--- src/rtl/mem_responder_pkg.sv ---
// mem_responder_pkg: mem_op encodings, MMIO addresses and STATUS bit positions
package mem_responder_pkg;
  localparam logic [1:0] MEM_NONE  = 2'b00;
  localparam logic [1:0] MEM_READ  = 2'b01;
  localparam logic [1:0] MEM_WRITE = 2'b10;
  localparam logic [15:0] ADDR_TXDATA = 16'hFF00;
  localparam logic [15:0] ADDR_STATUS = 16'hFF01;
  localparam logic [15:0] ADDR_RXDATA = 16'hFF02;
  localparam int ST_TX_FULL  = 0;
  localparam int ST_RX_EMPTY = 1;
  localparam int ST_TX_OVF   = 2;
  localparam int ST_RX_UNF   = 3;
endpackage

--- src/rtl/mem_responder_sync_fifo.sv ---
// sync_fifo: single-clock FIFO with guarded push/pop; head reads 0 while empty
module sync_fifo #(
  parameter int W  = 16,
  parameter int AW = 2
) (
  input  logic         clk,
  input  logic         reset,
  input  logic         push,
  input  logic         pop,
  input  logic [W-1:0] din,
  output logic [W-1:0] dout,
  output logic         full,
  output logic         empty,
  output logic [AW:0]  count
);
  localparam logic [AW:0] DEPTH = {1'b1, {AW{1'b0}}};
  logic [W-1:0] mem [2**AW];
  logic [AW-1:0] wr_ptr, rd_ptr;
  logic do_push, do_pop;
  assign full    = count == DEPTH;
  assign empty   = count == '0;
  assign do_push = push && !full;
  assign do_pop  = pop && !empty;
  assign dout    = empty ? '0 : mem[rd_ptr];
  always_ff @(posedge clk or posedge reset)
    if (reset) begin
      wr_ptr <= '0;
      rd_ptr <= '0;
      count  <= '0;
    end else begin
      if (do_push) wr_ptr <= wr_ptr + 1'b1;
      if (do_pop) rd_ptr <= rd_ptr + 1'b1;
      count <= count + {{AW{1'b0}}, do_push} - {{AW{1'b0}}, do_pop};
    end
  always_ff @(posedge clk)
    if (do_push) mem[wr_ptr] <= din;
endmodule

--- src/rtl/mem_responder.sv ---
// mem_responder: MEM-stage word RAM plus TX/RX FIFO MMIO window.
// RX FIFO is built only when MEM_RESPONDER_RX_EN is defined.
module mem_responder
  import mem_responder_pkg::*;
#(
  parameter int RAM_AW  = 8,
  parameter int FIFO_AW = 2
) (
  input  logic        clk,
  input  logic        reset,
  input  logic [15:0] address,
  input  logic [15:0] write_data,
  input  logic [1:0]  mem_op,
  output logic [15:0] read_data,
  output logic [15:0] io_out_data,
  output logic        io_out_valid,
  input  logic        io_out_ready,
  input  logic [15:0] io_in_data,
  input  logic        io_in_valid,
  output logic        io_in_ready
);
  logic [15:0] ram [2**RAM_AW];
  logic is_ram, rd, wr, tx_push, tx_full, tx_empty, rx_pop, rx_empty, clr, tx_ovf, rx_unf;
  logic [15:0] rx_head, status;
  logic [FIFO_AW:0] tx_count_unused;
  assign is_ram  = 32'(address) < (32'd1 << RAM_AW);
  assign rd      = mem_op == MEM_READ;
  assign wr      = mem_op == MEM_WRITE;
  assign tx_push = wr && address == ADDR_TXDATA;
  assign rx_pop  = rd && address == ADDR_RXDATA;
  assign clr     = wr && address == ADDR_STATUS;
  assign io_out_valid = !tx_empty;
  sync_fifo #(.W(16), .AW(FIFO_AW)) u_tx (
    .clk, .reset, .push(tx_push), .pop(io_out_valid && io_out_ready), .din(write_data),
    .dout(io_out_data), .full(tx_full), .empty(tx_empty), .count(tx_count_unused)
  );
`ifdef MEM_RESPONDER_RX_EN
  logic rx_full;
  logic [FIFO_AW:0] rx_count_unused;
  assign io_in_ready = !rx_full;
  sync_fifo #(.W(16), .AW(FIFO_AW)) u_rx (
    .clk, .reset, .push(io_in_valid && io_in_ready), .pop(rx_pop), .din(io_in_data),
    .dout(rx_head), .full(rx_full), .empty(rx_empty), .count(rx_count_unused)
  );
`else
  logic unused_rx;
  assign unused_rx   = ^{io_in_data, io_in_valid};
  assign io_in_ready = 1'b0;
  assign rx_empty    = 1'b1;
  assign rx_head     = '0;
`endif
  always_ff @(posedge clk)
    if (wr && is_ram) ram[address[RAM_AW-1:0]] <= write_data;
  // a set in the same cycle as a STATUS write wins over the clear
  always_ff @(posedge clk or posedge reset)
    if (reset) begin
      tx_ovf <= 1'b0;
      rx_unf <= 1'b0;
    end else begin
      tx_ovf <= (tx_push && tx_full) || (tx_ovf && !clr);
      rx_unf <= (rx_pop && rx_empty) || (rx_unf && !clr);
    end
  always_comb begin
    status = '0;
    status[ST_TX_FULL]  = tx_full;
    status[ST_RX_EMPTY] = rx_empty;
    status[ST_TX_OVF]   = tx_ovf;
    status[ST_RX_UNF]   = rx_unf;
  end
  assign read_data = !rd ? '0 :
                     is_ram ? ram[address[RAM_AW-1:0]] :
                     address == ADDR_STATUS ? status :
                     address == ADDR_RXDATA ? rx_head : '0;
endmodule

--- config.mk ---
export PLATFORM = ihp-sg13g2
export DESIGN_NAME = mem_responder
export DESIGN_NICKNAME = d
export VERILOG_FILES = /design/src/rtl/mem_responder_pkg.sv /design/src/rtl/mem_responder_sync_fifo.sv /design/src/rtl/mem_responder.sv
export SDC_FILE = /design/constraint.sdc
export NUM_CORES = 2
export LEC_CHECK = 0
export ABC_AREA = 0
export BUFFER_PORTS_ARGS = -buffer_cell sg13g2_buf_2
export CAP_MARGIN = 20
export CORE_MARGIN = 18
export CORE_UTILIZATION = 34
export DETAILED_ROUTE_END_ITERATION = 12
export PLACE_DENSITY = 0.55
export SYNTH_ARGS = -nofsm -noshare
export SYNTH_HDL_FRONTEND = slang
export SYNTH_MEMORY_MAX_BITS = 65536
export SYNTH_SLANG_ARGS = --single-unit
--- constraint.sdc ---
create_clock -name clk -period 2.2 [get_ports clk]
set_input_delay 0.22 -clock clk [delete_from_list [all_inputs] [get_ports clk]]
set_output_delay 0.22 -clock clk [all_outputs]
set_load 0.03 [all_outputs]
[Word-level counts from Yosys, hierarchy flattened]
Memory sizes are Yosys's and may differ from the RTL's.
Index checks and enable logic that the tools add are counted.
W data, S select, Z words.
Cells by class
  multiply operators: 0
  eq/ne operators: 6
  divide/modulo/power cells: 0
  magnitude comparators: 1
  add/sub/neg operators: 4
  reductions and logical operators: 16
  multiplexer cells: 8
  shifts and indexed selects: 0
  bitwise logic cells: 0
Operators by type and width (number)
  $eq A16 B16 Y1 const B: 3
  $mux W16: 3
  $lt A16 B9 Y1 const B: 1
  $logic_and A1 B1 Y1: 10
  $add A2 B1 Y2 const B: 2
  $mux W1: 4
  $mux W4: 1
  $add A3 B1 Y3: 1
  $eq A3 B3 Y1 const B: 1
  $logic_not A1 Y1: 3
  $logic_not A3 Y1: 1
  $sub A3 B1 Y3: 1
  $eq A2 B1 Y1 const B: 1
  $eq A2 B2 Y1 const B: 1
  $logic_or A1 B1 Y1: 2
Storage, ports and cells
  memories: 2
  bits in registers: 9
  bits in writable memories: 4160
  output and inout bits: 34
  word-level logic and storage cells: 42
  latch bits: 0
  input bits: 54
  memory bits (read-only): 0
Memory list
  ram: words 256, bits a word 16, rd ports 1, clocked after memory_dff 0, write ports 1, RTL line mem_responder.sv:22  | logic [15:0] ram [2**RAM_AW];
  u_tx.mem: words 4, bits a word 16, rd ports 1, clocked after memory_dff 0, write ports 1, RTL line mem_responder_sync_fifo.sv:17  | logic [W-1:0] mem [2**AW];

[Longest topological paths before layout]
  word-level depth: 5
  gate-level depth with buffers: 14
  mapped depth without buffers: 8

[By module]
Synthesis repeated with hierarchy kept, for this count alone.
Second synthesis, totals
  cells, all modules: 12230
  area, all modules: 360366.5 um^2
Modules (own cells, without submodules)
  mem_responder: times used 1, cells each 12008, area an instance 354349.9 um^2, sequential area each 200756.1 um^2
  sync_fifo: times used 1, cells each 222, area an instance 6016.6 um^2, sequential area each 3478.2 um^2

[Worst setup path after synthesis]
Ideal clock, no wire load.
  kind: in2out
  start: input port address[0]
  end: output port read_data[2]
  data arrival time: 1.623 ns
  buffers on the path: 5
  path slack: 0.357 ns
  stages: 11
  data required time: 1.980 ns
  cells stage by stage: buf_8 -> buf_8 -> buf_4 -> buf_8 -> buf_4 -> mux4_1 -> a22oi_1 -> nand3_1 -> a221oi_1 -> nand2b_1 -> nand4_1
On the way
  cells in the longest elaborated chain, start to end: 4
  elaborated cells between the ends (all ways): 6
  classes of those cells: order compare (1); eq/ne (1); mux (3); memory (1)
RTL lines
  start: declaration: RTL line mem_responder.sv:11  | input logic [15:0] address,
  branches (longest 2 deep; another with $mem_v2 Z256 W16)
  $mux W16 *: RTL line mem_responder.sv:71  | is_ram ? ram[address[RAM_AW-1:0]] :
  $mux W16 *: RTL line mem_responder.sv:70  | assign read_data = !rd ? '0 :
  end: declaration: RTL line mem_responder.sv:14  | output logic [15:0] read_data,
Every way passes the cells marked *.

[Worst setup path in the final report]
  start: input port address[0]
  end: output port read_data[0]
Same word-level chain as after synthesis.

==> results_dict.tcl <==
set metrics [dict create \
    status "finished with violations" \
    violations "fanout limit, setup timing" \
    port_buffers 69 \
    fp.dieW_mm 1.07 \
    synth_area_mm2 0.362 \
    post_synth_num_cell_types 40 \
    place_inst 18775 \
    maxCapViolCount 0 \
    grt_pass1_vias 130659 \
    fin_crit_sh_pct 156 \
    dieArea_mm2 1.14 \
    drt-initial-drc-count 6996 \
    metal3_length_mm 456 \
    final_common_cell "mux2_1" \
    cts_tree "done" \
    grt.overflow.total 0 \
    path_class "in -> out" \
    worst_slack_ps -1240 \
    start_util_pct 34.2 \
    maxSlewViolCount 0 \
    fin_worst_skew_ps 7.37 \
    rows 272 \
    place_congestion 0.545 \
    arrival_ps 3220 \
    fin_crit_ps 3440 \
    metal4RoutedLength_mm 34.0 \
    antenna_found_initial 38 \
    worstSkewPairLatency_ps 600 \
    relSlewSlack_pct 74.8 \
    vias 120835 \
    dp_hpwl_mm 770 \
    hold_path_class "reg -> reg" \
    clock-sinks 4169 \
    wl_metal2_mm 476 \
    netlist_instances 12438 \
    max_slew.worst_pin.slew_ps 632 \
    ant_nets 0 \
    grt_max_degree 17 \
    grt_pass1_wl_mm 1300 \
    crit_path_end_kind "output pin" \
    drt-total-wl_mm 969 \
    grt_usage_pct 10.6 \
    die_h_mm 1.07 \
    leakage_nw 41600 \
    timing.fmax_mhz 291 \
    drive_above_1_share_pct 16.9 \
    final-hold-violation-count 0 \
    via_per_inst 6.17 \
    wire_per_inst_um 49.5 \
    yosys-top-cells-area "dfrbpq_1 (56%), mux2_1 (21%), mux4_1 (11%), buf_8 (2.8%), buf_16 (2.2%)" \
    required_ps 1980 \
    fanout_violations 9 \
    numCtsBuffers 719 \
    setup_violations 16 \
    synth_top_cell_area_share_pct 56.3 \
    worstSetupStartpointType "input pin" \
    ios 88 \
    core_mm2 1.06 \
    cts_root_buf "buf_16" \
    final_cell_mix "mux2_1 (4279), tiehi (4160), dfrbpq_1 (4153), buf_1 (1275), mux4_1 (1059)" \
    clk_pin_slew_ps 20 \
    drc 0 \
    ir_drop_mv 16.0 \
    taps 0 \
    clockBufferDepth 5 \
    h-tree-depth 7 \
    yosysWarnings 1 \
    synth-seq-cells 4169 \
    area_growth_pct 25.9 \
    synth_ff_type "dfrbpq_1" \
    crit_fanout 8 \
    fin_cells 19574 \
    hold_slack_ps 313 \
    yosysSeqAreaShare_pct 56.3 \
    final_nets 19588 \
    avgSynthCellArea_um2 29.1 \
    final_util_pct 43.0 \
    pwr_density_cell_mw_per_mm2 403 \
    rsz0062_at_grt "true" \
    power_mw 184 \
    drtPass1Iterations 7 \
    yosysTopAreaCell "dfrbpq_1" \
]
[what timing repair did]
item	in CTS	in global routing
endpoints found under the hold margin	185	0
pin swaps	71	39
hold buffers	23	0
setup endpoints to repair	29	26
resized for setup	125	65
setup buffers	15	11
[worst max-delay path, cell delays in order]
cell and delay, ps:
buf_2 120, buf_16 120, buf_16 100, buf_2 90, buf_8 100, buf_8 110, mux4_1 260, a22oi_1 320
buf_4 210, nand4_1 320, buf_4 170, a221oi_1 240, buf_2 200, nor2_2 60, o21ai_1 180, nand2_2 220
buf_8 140
[cell usage after synthesis (15+ instances only)]
| cell | instances |
|---|---|
| nand4_1 | 45 |
| a221oi_1 | 68 |
| inv_1 | 21 |
| nor2_1 | 282 |
| nor3_1 | 39 |
| buf_16 | 174 |
| dfrbpq_1 | 4169 |
| nand2b_1 | 84 |
| a22oi_1 | 238 |
| and3_1 | 15 |
| a21oi_1 | 93 |
| buf_8 | 434 |
| and2_1 | 28 |
| mux2_1 | 4287 |
| or2_1 | 15 |
| buf_1 | 524 |
| nand3_1 | 109 |
| buf_4 | 263 |
| nand2_1 | 135 |
| nor2b_1 | 32 |
| mux4_1 | 1059 |
| o21ai_1 | 105 |
| buf_2 | 128 |
[area by class of cell]
type                    count  area [um^2]
clock inverters             1         5.44
inverters                  22          125
tie cells                4161        30200
diodes                     29          158
multi-input cells        6722       131000
flip-flops and latches   4169       204000
repair buffers           3739        57000
clock buffers             731        33100
fillers                 59226       605000
[per-layer routing]
metal   global-route usage, %  vias to the layer above  share of wire [%]
Metal1                      -                    60491                  -
Metal2                   23.8                    57981                 49
Metal3                   18.4                     2258                 47
Metal4                  0.655                      105                3.5
Metal5                 0.0905                        -               0.29
[cell families after synthesis]
| kind of cell | Yosys count | share of synthesized area (%) |
|---|---|---|
| AND/OR/NAND/NOR | 847 | 2.01 |
| other | 2 | 0.00400 |
| flip-flops | 4169 | 56.3 |
| XOR/XNOR | 6 | 0.0240 |
| AO/OA/AOI/OAI | 513 | 1.51 |
| multiplexers | 5356 | 32.6 |
| buffers and inverters | 1545 | 7.46 |
[flip-flops by register name (all words and copies together) (netlist names)]
register	cells
ram	4096
rx_unf	1
tx_ovf	1
u_tx.count	3
u_tx.mem	64
u_tx.rd_ptr	2
u_tx.wr_ptr	2
[where the power goes]
group / internal, mW / switching [mW] / total [mW]
clock: 48.3 / 24.9 / 73.3
combinational: 3.59 / 4.04 / 7.63
sequential: 103 / 0.0566 / 103
total: 155 / 29.0 / 184
[metrics by stage]
step           setup TNS, ps  instance area [um^2]  setup slack [ps]
2_1_floorplan              0                393000               357
3_3_place_gp         -951710                421000             -1770
3_5_place_dp        -1024500                421000             -1740
4_1_cts               -15970                456000             -1500
5_1_grt               -17430                456000             -1570
6_report              -12880                456000             -1240
[path summary, 6_finish.rpt]
| kind | slack, ps | from | to | depth (start not counted) |
|---|---|---|---|---|
| max in group asynchronous | 1060 | reset | tx_ovf | 5 |
| hold reg to reg | 310 | ram[155][1] | ram[155][1] | 1 |
| setup reg to reg | 650 | u_tx.count[0] | u_tx.mem[0][10] | 8 |
| setup / recovery | -1240 | address[0] | read_data[0] | 17 |
| min in group asynchronous | 590 | reset | u_tx.rd_ptr[1] | 4 |
| hold / removal | 310 | ram[155][1] | ram[155][1] | 1 |
Note: power is estimated with default switching activity, not from simulation.
